==> config.mk <==
export PLATFORM = asap7
export DESIGN_NAME = parking_gate_controller
export DESIGN_NICKNAME = d
export VERILOG_FILES = /design/src/rtl/parking_gate_controller.sv
export SDC_FILE = /design/constraint.sdc
export NUM_CORES = 1
export LEC_CHECK = 0
export BUFFER_PORTS_ARGS = -buffer_cell BUFx4_ASAP7_75t_R
export CAP_MARGIN = 15
export CORE_MARGIN = 1
export CORE_UTILIZATION = 35
export CORNER = TC
export CTS_CLUSTER_SIZE = 25
export DETAILED_ROUTE_END_ITERATION = 10
export PLACE_DENSITY = 0.66
export SLEW_MARGIN = 30
export SYNTH_ARGS = -nofsm -noshare
export SYNTH_HDL_FRONTEND = slang
export SYNTH_SLANG_ARGS = --single-unit
==> constraint.sdc <==
# times in ps, capacitances in fF
create_clock -name clk -period 280 [get_ports clk]
set_input_delay 28 -clock clk [delete_from_list [all_inputs] [get_ports clk]]
set_output_delay 28 -clock clk [all_outputs]
set_load 0.5 [all_outputs]
==> src/rtl/parking_gate_controller.sv <==
// Parking-lot gate controller: PIN check on keypad strobe, gate open/close,
// latched wrong-PIN alarm and latched tailgating alarm.
//
// state       | meaning
// ------------+-------------------------------------------------------------
// IDLE        | gate closed, no vehicle waiting, attempt count cleared
// WAIT_PIN    | vehicle on entry loop, waiting for keypad submissions
// OPEN        | correct PIN accepted, gate open until the vehicle leaves
// PIN_ALARM   | too many consecutive wrong PINs, locked until reset
// BLOCK_ALARM | tailgating seen while open, cleared by a correct PIN
module parking_gate_controller #(
  parameter logic [15:0] PASSWORD     = 16'h5990,
  parameter int          MAX_ATTEMPTS = 3,
  parameter int          CNT_W        = 2
) (
  input  logic             clk,
  input  logic             rst,
  input  logic             vehicle_arrival,
  input  logic             vehicle_left,
  input  logic [15:0]      code,
  input  logic             code_ack,
  output logic             gate_open,
  output logic             gate_close,
  output logic             wrong_pin,
  output logic             pin_alarm,
  output logic             block_alarm,
  output logic [CNT_W-1:0] attempts
);

  typedef enum logic [2:0] {
    IDLE        = 3'd0,
    WAIT_PIN    = 3'd1,
    OPEN        = 3'd2,
    PIN_ALARM   = 3'd3,
    BLOCK_ALARM = 3'd4
  } state_t;

  localparam logic [CNT_W-1:0] MAX_CNT = CNT_W'(MAX_ATTEMPTS);

  state_t           state, state_nx;
  logic             ack_q;
  logic             ack_rise;
  logic             code_ok;
  logic [CNT_W-1:0] attempts_nx;
  logic [CNT_W-1:0] attempts_inc;
  logic             wrong_nx;

  assign ack_rise     = code_ack & ~ack_q;
  assign code_ok      = (code == PASSWORD);
  assign attempts_inc = attempts + 1'b1;

  // Keypad strobe edge detector; held-high strobe counts once.
  always_ff @(posedge clk or negedge rst) begin
    if (!rst) ack_q <= 1'b0;
    else      ack_q <= code_ack;
  end

  // State, counter and registered output decodes (taken from next state so
  // every response is visible right after the edge that sampled its cause).
  always_ff @(posedge clk or negedge rst) begin
    if (!rst) begin
      state       <= IDLE;
      attempts    <= '0;
      wrong_pin   <= 1'b0;
      gate_open   <= 1'b0;
      gate_close  <= 1'b1;
      pin_alarm   <= 1'b0;
      block_alarm <= 1'b0;
    end else begin
      state       <= state_nx;
      attempts    <= attempts_nx;
      wrong_pin   <= wrong_nx;
      gate_open   <= (state_nx == OPEN);
      gate_close  <= (state_nx != OPEN);
      pin_alarm   <= (state_nx == PIN_ALARM);
      block_alarm <= (state_nx == BLOCK_ALARM);
    end
  end

  // Next-state, attempt counter and wrong-PIN pulse.
  always_comb begin
    state_nx    = state;
    attempts_nx = attempts;
    wrong_nx    = 1'b0;
    unique case (state)
      IDLE: begin
        attempts_nx = '0;
        if (vehicle_arrival) state_nx = WAIT_PIN;
      end
      WAIT_PIN: begin
        if (ack_rise) begin
          if (code_ok) begin
            state_nx    = OPEN;
            attempts_nx = '0;
          end else if (attempts < MAX_CNT) begin
            // Guarded so the count can never pass MAX_ATTEMPTS or wrap.
            wrong_nx    = 1'b1;
            attempts_nx = attempts_inc;
            if (attempts_inc == MAX_CNT) state_nx = PIN_ALARM;
          end
        end else if (!vehicle_arrival) begin
          state_nx    = IDLE;
          attempts_nx = '0;
        end
      end
      OPEN: begin
        if (vehicle_arrival && vehicle_left) state_nx = BLOCK_ALARM;
        else if (vehicle_left)              state_nx = IDLE;
      end
      PIN_ALARM: begin
        attempts_nx = MAX_CNT;
      end
      BLOCK_ALARM: begin
        if (ack_rise && code_ok) state_nx = IDLE;
      end
      default: begin
        state_nx    = IDLE;
        attempts_nx = '0;
      end
    endcase
  end

endmodule

==> asap7_excerpts/config.mk <==
# Some lines of asap7/config.mk
# The design's config.mk overrides what is set with ?=.
export DONT_USE_CELLS          = *x1p*_ASAP7* *xp*_ASAP7*
export DONT_USE_CELLS          += SDF* ICG*
export MIN_ROUTING_LAYER       ?= M2
export MIN_CLK_ROUTING_LAYER   ?= M4
export MAX_ROUTING_LAYER       ?= M7
==> asap7_excerpts/tech.lef <==
# Some lines of asap7/lef/asap7_tech_1x_201209.lef
LAYER M2
  TYPE ROUTING ;
  DIRECTION HORIZONTAL ;
  WIDTH 0.018 ;
  PITCH 0.045 0.036 ;
END M2
LAYER M3
  TYPE ROUTING ;
  DIRECTION VERTICAL ;
  PITCH 0.036 ;
  WIDTH 0.018 ;
END M3
LAYER M4
  TYPE ROUTING ;
  DIRECTION HORIZONTAL ;
  PITCH 0.048 ;
  WIDTH 0.024 ;
END M4
LAYER M5
  TYPE ROUTING ;
  DIRECTION VERTICAL ;
  PITCH 0.048 ;
  WIDTH 0.024 ;
END M5
LAYER M6
  TYPE ROUTING ;
  DIRECTION HORIZONTAL ;
  PITCH 0.064 ;
  WIDTH 0.032 ;
END M6
LAYER M7
  TYPE ROUTING ;
  DIRECTION VERTICAL ;
  PITCH 0.064 ;
  WIDTH 0.032 ;
  TYPE ROUTING ;
  DIRECTION VERTICAL ;
END M7
# Some lines of asap7/lef/asap7sc7p5t_28_R_1x_220121a.lef
SITE asap7sc7p5t
  CLASS CORE ;
  SIZE 0.054 BY 0.270 ;
END asap7sc7p5t
==> asap7_excerpts/setRC.tcl <==
# Some lines of asap7/setRC.tcl
# kohm/um and fF/um, for estimates until the routed wires are extracted.
set_layer_rc -layer M2 -resistance 4.62311E-02 -capacitance 1.84542E-01
set_layer_rc -layer M3 -resistance 3.63251E-02 -capacitance 1.53955E-01
set_layer_rc -layer M4 -resistance 2.03083E-02 -capacitance 1.89434E-01
set_layer_rc -layer M5 -resistance 1.93005E-02 -capacitance 1.71593E-01
set_layer_rc -layer M6 -resistance 1.18619E-02 -capacitance 1.76146E-01
set_layer_rc -layer M7 -resistance 1.25311E-02 -capacitance 1.47030E-01
set_wire_rc -signal -resistance 3.23151E-02 -capacitance 1.73323E-01
set_wire_rc -clock -resistance 5.13971E-02 -capacitance 1.44549E-01
==> asap7_excerpts/cells.lib <==
/* An excerpt, not the whole library; the values are those that the flow read. It holds, for a
   selection of cell families, the type with the most total area after synthesis of the first run.
   Some cells of the worst setup path after layout of the first run are included. Some of that
   path's arcs have their delay table, with only the index points near the path's slews and loads.
   The other tables are samples, cut to their first index points. All files have the units and
   conditions of the first. Everything else is left out. */
/* asap7/lib/NLDM/asap7sc7p5t_AO_RVT_TT_nldm_211120.lib.gz */
library (asap7sc7p5t_AO_RVT_TT_nldm_211120) {
  delay_model : table_lookup;
  capacitive_load_unit (1,ff);
  leakage_power_unit : "1pW";
  time_unit : "1ps";
  voltage_unit : "1V";
  nom_temperature : 25;
  nom_voltage : 0.7;
  operating_conditions (PVT_0P7V_25C) {
    process : 1;
    temperature : 25;
    voltage : 0.7;
  }
  lu_table_template (delay_template_7x7_x1) {
    variable_1 : input_net_transition;
    variable_2 : total_output_net_capacitance;
  }
  cell (AO21x2_ASAP7_75t_R) {
    area : 0.10206;
    pin (Y) {
      direction : output;
      function : "(A1 * A2) + (B)";
      timing () {
        related_pin : "A2";
        timing_sense : positive_unate;
        timing_type : combinational;
        cell_fall (delay_template_7x7_x1) {
          index_1 ("20, 40");
          index_2 ("1.44, 2.88");
          values ( \
            "28.0026, 31.4617", \
            "33.9511, 37.398" \
          );
        }
      }
    }
    pin (A1) {
      direction : input;
      capacitance : 0.556339;
      rise_capacitance : 0.556339;
      fall_capacitance : 0.548766;
    }
    pin (A2) {
      direction : input;
      capacitance : 0.5718;
      rise_capacitance : 0.5718;
      fall_capacitance : 0.571398;
    }
    pin (B) {
      direction : input;
      capacitance : 0.572446;
      rise_capacitance : 0.565206;
      fall_capacitance : 0.572446;
    }
  }
}
/* asap7/lib/NLDM/asap7sc7p5t_INVBUF_RVT_TT_nldm_220122.lib.gz */
library (asap7sc7p5t_INVBUF_RVT_TT_nldm_211120) {
  lu_table_template (delay_template_7x7_x1) {
    variable_1 : input_net_transition;
    variable_2 : total_output_net_capacitance;
  }
  power_lut_template (power_template_7x7_x1) {
    variable_1 : input_transition_time;
    variable_2 : total_output_net_capacitance;
  }
  cell (INVx1_ASAP7_75t_R) {
    area : 0.04374;
    leakage_power () {
      value : 51.1588;
    }
    pin (Y) {
      direction : output;
      function : "!A";
      timing () {
        related_pin : "A";
        timing_sense : negative_unate;
        timing_type : combinational;
        cell_fall (delay_template_7x7_x1) {
          index_1 ("40, 80, 160");
          index_2 ("1.44, 2.88");
          values ( \
            "17.8226, 24.5832", \
            "23.7179, 33.1966", \
            "31.2389, 44.3655" \
          );
        }
      }
      internal_power () {
        related_pin : "A";
        rise_power (power_template_7x7_x1) {
          index_1 ("5, 10, 20");
          index_2 ("0.72, 1.44, 2.88");
          values ( \
            "0.121576, 0.124757, 0.126906", \
            "0.116237, 0.119238, 0.120157", \
            "0.114365, 0.116262, 0.120033" \
          );
        }
      }
    }
    pin (A) {
      direction : input;
      capacitance : 0.619928;
      rise_capacitance : 0.619928;
      fall_capacitance : 0.619647;
    }
  }
}
/* asap7/lib/NLDM/asap7sc7p5t_OA_RVT_TT_nldm_211120.lib.gz */
library (asap7sc7p5t_OA_RVT_TT_nldm_211120) {
  cell (OA21x2_ASAP7_75t_R) {
    area : 0.10206;
    leakage_power () {
      value : 177.822;
    }
    pin (Y) {
      direction : output;
      function : "(A1 * B) + (A2 * B)";
    }
    pin (A1) {
      direction : input;
      capacitance : 0.554684;
      rise_capacitance : 0.547145;
      fall_capacitance : 0.554684;
    }
    pin (A2) {
      direction : input;
      capacitance : 0.584891;
      rise_capacitance : 0.583924;
      fall_capacitance : 0.584891;
    }
    pin (B) {
      direction : input;
      capacitance : 0.572654;
      rise_capacitance : 0.572654;
      fall_capacitance : 0.565111;
    }
  }
}
/* asap7/lib/NLDM/asap7sc7p5t_SEQ_RVT_TT_nldm_220123.lib */
library (asap7sc7p5t_SEQ_RVT_TT_nldm_220123) {
  lu_table_template (delay_template_7x7) {
    variable_1 : input_net_transition;
    variable_2 : total_output_net_capacitance;
  }
  power_lut_template (passive_power_template_7x1) {
    variable_1 : input_transition_time;
  }
  cell (DFFASRHQNx1_ASAP7_75t_R) {
    area : 0.37908;
    leakage_power () {
      value : 288.555;
    }
    pin (QN) {
      direction : output;
      function : "IQN";
      timing () {
        related_pin : "CLK";
        timing_sense : non_unate;
        timing_type : rising_edge;
        cell_rise (delay_template_7x7) {
          index_1 ("10, 20, 40");
          index_2 ("2.88, 5.76, 11.52, 23.04");
          values ( \
            "66.7304, 80.8384, 105.117, 151.12", \
            "70.0939, 84.197, 108.496, 154.343", \
            "75.668, 89.7751, 114.05, 160.054" \
          );
        }
      }
    }
    pin (CLK) {
      direction : input;
      capacitance : 0.462899;
      rise_capacitance : 0.462899;
      fall_capacitance : 0.461096;
      internal_power () {
        when : "(!D * !RESETN * !SETN * !QN)";
        rise_power (passive_power_template_7x1) {
          index_1 ("5, 10, 20");
          values ( \
            "0.267014, 0.264108, 0.259228" \
          );
        }
      }
    }
    pin (D) {
      direction : input;
      capacitance : 0.561679;
      rise_capacitance : 0.561679;
      fall_capacitance : 0.558755;
    }
    pin (RESETN) {
      direction : input;
      capacitance : 0.73979;
      rise_capacitance : 0.73979;
      fall_capacitance : 0.737324;
    }
    pin (SETN) {
      direction : input;
      capacitance : 1.07945;
      rise_capacitance : 1.07724;
      fall_capacitance : 1.07945;
    }
    ff (IQN,IQNN) {
      clear : "!SETN";
      clocked_on : "CLK";
      next_state : "!D";
      preset : "!RESETN";
    }
  }
}
/* asap7/lib/NLDM/asap7sc7p5t_SIMPLE_RVT_TT_nldm_211120.lib.gz */
library (asap7sc7p5t_SIMPLE_RVT_TT_nldm_211120) {
  lu_table_template (delay_template_7x7_x1) {
    variable_1 : input_net_transition;
    variable_2 : total_output_net_capacitance;
  }
  cell (OR4x1_ASAP7_75t_R) {
    area : 0.10206;
    pin (Y) {
      direction : output;
      function : "(A) + (B) + (C) + (D)";
      timing () {
        related_pin : "C";
        timing_sense : positive_unate;
        timing_type : combinational;
        cell_fall (delay_template_7x7_x1) {
          index_1 ("20, 40");
          index_2 ("1.44, 2.88");
          values ( \
            "43.1296, 49.7185", \
            "46.9748, 53.553" \
          );
        }
      }
      timing () {
        related_pin : "D";
        timing_sense : positive_unate;
        timing_type : combinational;
        cell_fall (delay_template_7x7_x1) {
          index_1 ("20, 40");
          index_2 ("0.72, 1.44, 2.88");
          values ( \
            "39.549, 43.6281, 50.2253", \
            "42.9612, 47.0284, 53.5922" \
          );
        }
      }
    }
    pin (A) {
      direction : input;
      capacitance : 0.596175;
      rise_capacitance : 0.596175;
      fall_capacitance : 0.592498;
    }
    pin (B) {
      direction : input;
      capacitance : 0.551855;
      rise_capacitance : 0.541074;
      fall_capacitance : 0.551855;
    }
    pin (C) {
      direction : input;
      capacitance : 0.547777;
      rise_capacitance : 0.537029;
      fall_capacitance : 0.547777;
    }
    pin (D) {
      direction : input;
      capacitance : 0.567232;
      rise_capacitance : 0.554792;
      fall_capacitance : 0.567232;
    }
  }
}
Use of the excerpt's cells after synthesis of the first run
Instances and area
  DFFASRHQNx1: count 10, area of all instances 3.791 sq um
  INVx1: count 15, area of all instances 0.656 sq um
  OA21x2: count 5, area of all instances 0.510 sq um
  OR4x1: count 4, area of all instances 0.408 sq um
  AO21x2: count 1, area of all instances 0.102 sq um
  other types (20): count 33, area of all instances 3.893 sq um
  total: count 68, area of all instances 9.360 sq um

Cell delays on the worst setup path of the routed design of the first run
Loads are pin plus wire capacitance. Wire resistance can move a delay away from a plain table lookup.
Launch
  path type: reg-to-reg
  clock arrival at the launching flip-flop: 39.7 ps
Arc by arc
  DFFASRHQNx1: pins CLK->QN, edges rise->rise, wire delay to the input 0.0 ps, slew at the input 20.5 ps, load 6.10 fF, arc delay 85.4 ps
  INVx1: pins A->Y, edges rise->fall, wire delay to the input 0.6 ps, slew at the input 67.9 ps, load 1.87 fF, arc delay 24.4 ps
  OR4x1: pins C->Y, edges fall->fall, wire delay to the input 0.2 ps, slew at the input 28.5 ps, load 2.08 fF, arc delay 47.6 ps
  OR4x1: pins D->Y, edges fall->fall, wire delay to the input 0.2 ps, slew at the input 24.3 ps, load 1.79 fF, arc delay 45.9 ps
  AO21x2: pins A2->Y, edges fall->fall, wire delay to the input 0.1 ps, slew at the input 22.2 ps, load 0.64 fF, arc delay 26.7 ps
At the end point
  arrival: 270.9 ps
  required time: 314.7 ps
  setup slack: 43.8 ps

==> run metrics, run 1 <==
max-cap violations 0; register area 3.79 sq um; crit-path cells INVx1, OR4x1, OR4x1, AO21x2; crit share post-route 0.844; number of fill cells 136; top-count cell post-synth INVx1; Ports 28; Critical Path RT 315 ps; Non-Filler Instances 146; # port buffers 27; arrival time worst endpoint 271 ps; Hold Slack 1.33 ps; Power Density 10300 mW/mm^2; clock buffer depth 2; minimum clock period after layout 236 ps; critical path class reg2reg; # clock sinks 10; slowest CP cell DFFASRHQNx1; Reg clk slew, reported paths 20 ps; max-slew violation count 0; largest cells by area after synthesis DFFASRHQNx1 (40%), INVx1 (7.0%), OA21x2 (5.5%); final hold vios 0; CP max stage delay 85 ps; vias in the first global route 835; final core utilization 0.565; Yosys Warn Count 1; Die X 7.17 um; DP HPWL 163 um; Antenna Nets Post-Route 0; GP Congestion 0.491; DRC viols 0; grt total ovfl 0; Post-Synthesis Cells 68; first-pass GRT wire length 340 um; clock tree root driver cell BUFx2; GR Util All Layers 0.0529; drt initial violations 6; Area Growth Syn to Fin 50.6%; # rows 18; Die ar. 51.4 sq um; Initial Util 0.375; Routed WL 194 um; ant diodes 0; final setup fails 0; Inst Count DP 140; HP Class in2async; worst-path maximum fanout 8; top post-synthesis cells by count INVx1 (15), DFFASRHQNx1 (10), OA21x2 (5), OR4x1 (4); synthesized area per cell 0.138 sq um; startpoint types flip-flop; clock skew 2.58 ps; Netlist cell types 25; wire length per cell 1.33 um; Synth top area share 0.405; CTS resizes 0; final net count 132; TritonCTS Buffers 3; fmax 4.23 GHz; Total Negative Setup Slacks 0 ps; First-pass DRT Iterations 2; largest net degree at the start of global routing 11; Die Y 7.17 um; Worst VDD drop 0.00464 V; flops & latches, synth 10; area of the multi-input gates 4.69 sq um; RSZ-0062 raised after global routing no; share of cells above drive strength 1 0.455; Clock Latency Late Sink 40 ps; Leak 11.2 nW; vias post-DR 764; Vias/cell 5.23; Post-synth ARST share 1.00; sequential fraction of the synthesis area 0.405; Synth Cell Area 9.36 sq um; Primary FF master, synth DFFASRHQNx1; cell taking the most area after synthesis DFFASRHQNx1; Slew Limit Headroom 0.788; core box area 24.9 sq um; CTS H-tree depth 1; TritonCTS clock tree built; most frequent CP cell OR4x1; Slew @ Worst Pin 67.9 ps; status completed; Worst setup EP type flip-flop
what timing repair did:
item,CTS,global route
hold endpoints to repair,11,0
hold buffers,2,0
setup buffers,0,0
per-layer routing:
layer  vias up  GRT usage  wire length (um)
M1         312          -                 -
M2         396     0.0904                65
M3          46      0.109                93
M4          10     0.0273                23
M5           0     0.0338                11
M6           0          0                 0
M7           -          0                 0
stage by stage:
| step | total power [mW] | area (sq um) | setup slack, ps |
|---|---|---|---|
| global placement | 0.108 | 13.6 | 38.7 |
| global route | 0.151 | 14.1 | 40.8 |
| CTS | 0.146 | 14.1 | 47.2 |
| floorplan | 0.0862 | 9.75 | 53.0 |
| finish | 0.146 | 14.1 | 43.8 |
| detailed placement | 0.108 | 13.6 | 37.1 |
cells in the final DEF, fill, tap and decap left out, drive strengths merged, types with 3 or more instances in the layout:
master and count:
AND3 3, AND5 3, INV 15, NAND2 3
AO21 4, OA21 5, DFFASRHQN 10, TIEHI 10
BUF 35, OR4 6
registers in the layout, summed over array words and instances (netlist names):
register     cells
state            2
wrong_pin        1
ack_q            1
pin_alarm        1
gate_open        1
attempts         2
gate_close       1
block_alarm      1
power by group:
group	internal [mW]	total, mW	switching, mW
registers	0.0380	0.0427	0.00470
logic	0.0363	0.0651	0.0288
clock network	0.0228	0.0377	0.0149
worst max-delay path: cells and delay by family, from the launching register on:
kind | cells | cell delay (ps)
AND/OR/NAND/NOR | 2 | 94
buffers and inverters | 1 | 24
AO/OA/AOI/OAI | 1 | 27
flip-flops | 1 | 85
cell type report:
cell class / count / share of cell area
flip-flops and latches: 10 / 0.269
repair buffers: 31 / 0.218
multi-input cells: 40 / 0.333
inverters: 15 / 0.0465
clock buffers: 4 / 0.0279
tie cells: 10 / 0.0310
well taps: 36 / 0.0745
cell families after synthesis:
group                  after synthesis  share of synthesized area
AO/OA/AOI/OAI                       18                      0.255
XOR/XNOR                             1                     0.0171
buffers and inverters               17                     0.0888
flip-flops                          10                      0.405
other                                1                    0.00467
AND/OR/NAND/NOR                     21                      0.229
path summary, 6_finish.rpt:
check,from,endpoint,slack (ps),cells past startpoint
setup / recovery,block_alarm,gate_close,44,4
hold / removal,rst,block_alarm,1,2
setup reg to reg,block_alarm,gate_close,44,4
hold reg to reg,attempts[0],wrong_pin,79,1
max in group asynchronous,rst,gate_close,249,2
min in group clk,code_ack,ack_q,13,2
Note: power is estimated with default switching activity, not from simulation.
==> run 2, diff against run 1 <==
==> constraint.sdc (replaced) <==
# times in ps, capacitances in fF
create_clock -name clk -period 230 [get_ports clk]
set_input_delay 23 -clock clk [delete_from_list [all_inputs] [get_ports clk]]
set_output_delay 23 -clock clk [all_outputs]
set_load 0.5 [all_outputs]
==> run metrics, run 2 (synthesis gave the netlist of run 1 again) <==
grt total ovfl 0; Worst VDD drop 0.00540 V; max-cap violations 0; critical path class reg2reg; fmax 4.60 GHz; Inst Count DP 142; share of cells above drive strength 1 0.469; Die X 7.17 um; crit share post-route 0.946; Die Y 7.17 um; first-pass GRT wire length 329 um; CTS H-tree depth 1; slowest CP cell DFFASRHQNx1; startpoint types flip-flop; Reg2Reg Depth 5; minimum clock period after layout 217 ps; TritonCTS clock tree built; GR Util All Layers 0.0510; vias in the first global route 765; arrival time worst endpoint 238 ps; final net count 136; Power Density 11400 mW/mm^2; Hold Slack 7.82 ps; register area 3.79 sq um; commonest non-fill, non-tap cell in the layout BUFx4; final setup fails 0; clock tree root driver cell BUFx2; Slew Limit Headroom 0.843; r2r endpoint attempts[0]; Area Growth Syn to Fin 52.2%; final non-filler cell area 14.2 sq um; RSZ-0062 raised after global routing no; Slew @ Worst Pin 50.1 ps; RR Startpoint block_alarm; Critical Path RT 251 ps; most frequent cells in the layout BUFx4 (27), INVx1 (15), DFFASRHQNx1 (10), TIEHIx1 (10), BUFx2 (7); DP HPWL 162 um; # port buffers 27; Worst setup EP type flip-flop; crit-path cells BUFx3, XOR2x2, AND2x2, OA21x2, AO211x2; hold buffers post-CTS 4; Vias/cell 5.23; GP Congestion 0.481; wire length per cell 1.28 um; status completed; placed instance area 13.7 sq um; TritonCTS Buffers 3; CTS resizes 0; core box area 24.9 sq um; largest net degree at the start of global routing 10; Antenna Nets Post-Route 0; Leak 11.5 nW; Reg clk slew, reported paths 18 ps; area of the multi-input gates 4.69 sq um; Post-CTS Setup Bufs 0; final hold vios 0; vias post-DR 779; Non-Filler Instances 149; First-pass DRT Iterations 2; # rows 18; max-slew violation count 0; clock skew 2.58 ps; worst-path maximum fanout 6; FF-to-FF setup slack 13 ps; HP Class in2async; Initial Util 0.375; drt initial violations 10; DRC viols 0; ant diodes 0; Die ar. 51.4 sq um; Ports 28; Clock Latency Late Sink 38 ps; Largest regs attempts: 2 flops, state: 2 flops; number of fill cells 142; clock buffer depth 2; CP max stage delay 67 ps; # clock sinks 10; Routed WL 190 um
==> run 2: changes by cell type in the layout (fill, tap and decap cells not counted) <==
cell   change
BUFx2      +2
BUFx8      -1
BUFx3      +2
==> run 2: through the flow <==
stage	util	setup slack [ps]	total power [mW]	TNS (ps)
after floorplan	-	2.97	0.105	0
after global placement	0.551	-6.31	0.132	-10.3
after detailed placement	0.551	-7.88	0.133	-12.5
after CTS	0.571	12.2	0.163	0
after global routing	0.571	5.55	0.169	0
final	0.571	12.5	0.162	0
==> run 2: worst max path at each step <==
stage	startpoint	end	slack [ps]	cells past startpoint
2_1_floorplan	state[1]	gate_open	3	4
3_3_place_gp	code[6]	gate_open	-6	5
3_5_place_dp	code[6]	gate_open	-8	5
4_1_cts	state[0]	attempts[0]	12	4
5_1_grt	state[0]	attempts[0]	6	4
6_report	block_alarm	attempts[0]	13	5
==> run 2: per-layer routing <==
metal	vias to the layer above	track usage	routed length [um]
M1	319	-	-
M2	398	0.0993	68
M3	51	0.101	88
M5	0	0.0287	10
M7	-	0	0
M6	0	0	0
M4	11	0.0223	23
==> run 2: area by class of cell <==
type                    count  area share
inverters                  15      0.0461
well taps                  36      0.0737
tie cells                  10      0.0307
repair buffers             35       0.238
multi-input cells          40       0.330
flip-flops and latches     10       0.266
clock buffers               3      0.0154
==> run 2: worst max-delay path, delay by kind of cell, from the launching register on <==
| family | cells | cell delay, ps |
|---|---|---|
| flip-flops | 1 | 67 |
| buffers and inverters | 1 | 31 |
| XOR/XNOR | 1 | 34 |
| AO/OA/AOI/OAI | 2 | 45 |
| AND/OR/NAND/NOR | 1 | 22 |
==> run 2: power breakdown <==
group	switching [mW]	leakage, nW	total (mW)	internal, mW
sequential	0.00524	1.56	0.0516	0.0464
clock	0.0159	0.205	0.0293	0.0134
combinational	0.0360	9.75	0.0815	0.0455
==> run 3, diff against run 2 <==
--- a/config.mk
+++ b/config.mk
@@ -13,6 +13,7 @@
 export CTS_CLUSTER_SIZE = 25
 export DETAILED_ROUTE_END_ITERATION = 10
 export PLACE_DENSITY = 0.66
+export REMOVE_ABC_BUFFERS = 1
 export SLEW_MARGIN = 30
 export SYNTH_ARGS = -nofsm -noshare
 export SYNTH_HDL_FRONTEND = slang
==> run metrics, run 3 (synthesis gave the netlist of run 1 again) <==
Power Density 12400 mW/mm^2; largest net degree at the start of global routing 11; commonest non-fill, non-tap cell in the layout BUFx4; minimum clock period after layout 222 ps; Area Growth Syn to Fin 55.1%; worst-path maximum fanout 5; Largest regs attempts: 2 flops, state: 2 flops; HP Class in2reg; # rows 18; M2 Use GR 0.0962; final hold vios 0; Final Power 0.180 mW; DP HPWL 178 um; Ports 28; critical path class reg2reg; Reg clk slew, reported paths 20 ps; ant diodes 0; Die X 7.17 um; Routed WL 209 um; final net count 137; share of cells above drive strength 1 0.478; Total Negative Setup Slacks 0 ps; status completed; Worst VDD drop 0.00479 V; Slew Limit Headroom 0.853; final setup fails 0; GR Util All Layers 0.0542; GP Congestion 0.491; Critical Path RT 254 ps; first-pass GRT wire length 349 um; startpoint types flip-flop; Die ar. 51.4 sq um; # clock sinks 10; clock tree root driver cell BUFx2; grt total ovfl 0; final non-filler cell area 14.5 sq um; Antenna Nets Post-Route 0; placed instance area 13.8 sq um; vias in the first global route 824; clock skew 2.47 ps; Inst Count DP 143; First-pass DRT Iterations 2; CTS resizes 0; Clock Latency Late Sink 40 ps; drt initial violations 1; Worst setup EP type flip-flop; most frequent cells in the layout BUFx4 (27), INVx1 (15), DFFASRHQNx1 (10), TIEHIx1 (10); max-slew violation count 0; wire length per cell 1.38 um; crit share post-route 0.966; Slew @ Worst Pin 47.1 ps; Die Y 7.17 um; Leak 12.1 nW; vias post-DR 816; Initial Util 0.375; clock buffer depth 2; GR Util M4 0.0281; fmax 4.50 GHz; Vias/cell 5.40; core box area 24.9 sq um; M3 usage 0.114; TritonCTS clock tree built; Non-Filler Instances 151; Most Used Layer, Global Route M3; CTS H-tree depth 1; # port buffers 27; max-cap violations 0; RSZ-0062 raised after global routing no; TritonCTS Buffers 3; DRC viols 0; arrival time worst endpoint 246 ps
-- run 3: cell count changes in the layout (fill, tap and decap cells not counted) --
cell | previous run | this run
BUFx2 | 7 | 6
BUFx3 | 4 | 6
BUFx8 | 0 | 1
-- run 3: what timing repair did --
item,4_1_cts,5_1_grt
endpoints found under the setup margin,0,1
hold endpoints to repair,11,0
setup buffers,0,1
hold buffers,3,0
-- run 3: metal layers --
| layer | wire (um) | up-vias | share of wire |
|---|---|---|---|
| M7 | 0 | - | 0 |
| M5 | 8 | 0 | 0.038 |
| M1 | - | 322 | - |
| M3 | 109 | 53 | 0.52 |
| M2 | 63 | 432 | 0.30 |
| M4 | 28 | 9 | 0.13 |
| M6 | 0 | 0 | 0 |
-- run 3: path summary, 6_finish.rpt --
| path | from | to | slack [ps] | cells after the start |
|---|---|---|---|---|
| worst max-delay path | state[1] | state[0] | 8 | 5 |
| max in group asynchronous | rst | gate_close | 178 | 3 |
| worst max register to register | state[1] | state[0] | 8 | 5 |
| worst min-delay path | code_ack | ack_q | 9 | 2 |
| worst min register to register | attempts[0] | wrong_pin | 78 | 1 |
| min in group asynchronous | rst | wrong_pin | 16 | 3 |
-- run 3: where the power goes --
part / internal [mW] / switching [mW] / total [mW]
clock: 0.0278 / 0.0182 / 0.0459
combinational: 0.0459 / 0.0366 / 0.0825
sequential: 0.0463 / 0.00555 / 0.0518
-- run 3: cell type report --
type                       instances  area, sq um
fill                             125         10.4
tie                               10        0.437
inverter                          15        0.656
tap                               36         1.05
timing repair buffer              36         3.50
multi-input combinational         40         4.69
sequential                        10         3.79
clock buffer                       4        0.394
-- run 3: critical path: stages (launching register included) --
cell,delay (ps)
DFFASRHQNx1,74
BUFx3,28
AND3x1,28
OA21x2,26
OA21x2,28
OR2x2,22
-- run 3: stage by stage --
step | utilization | hold WS [ps] | setup slack, ps
2_1_floorplan | - | -3.67 | 2.93
3_3_place_gp | 0.554 | 26.5 | -1.98
3_5_place_dp | 0.554 | 26.6 | -3.96
4_1_cts | 0.579 | 8.21 | 6.21
5_1_grt | 0.582 | 5.87 | 1.02
6_report | 0.582 | 8.89 | 7.77
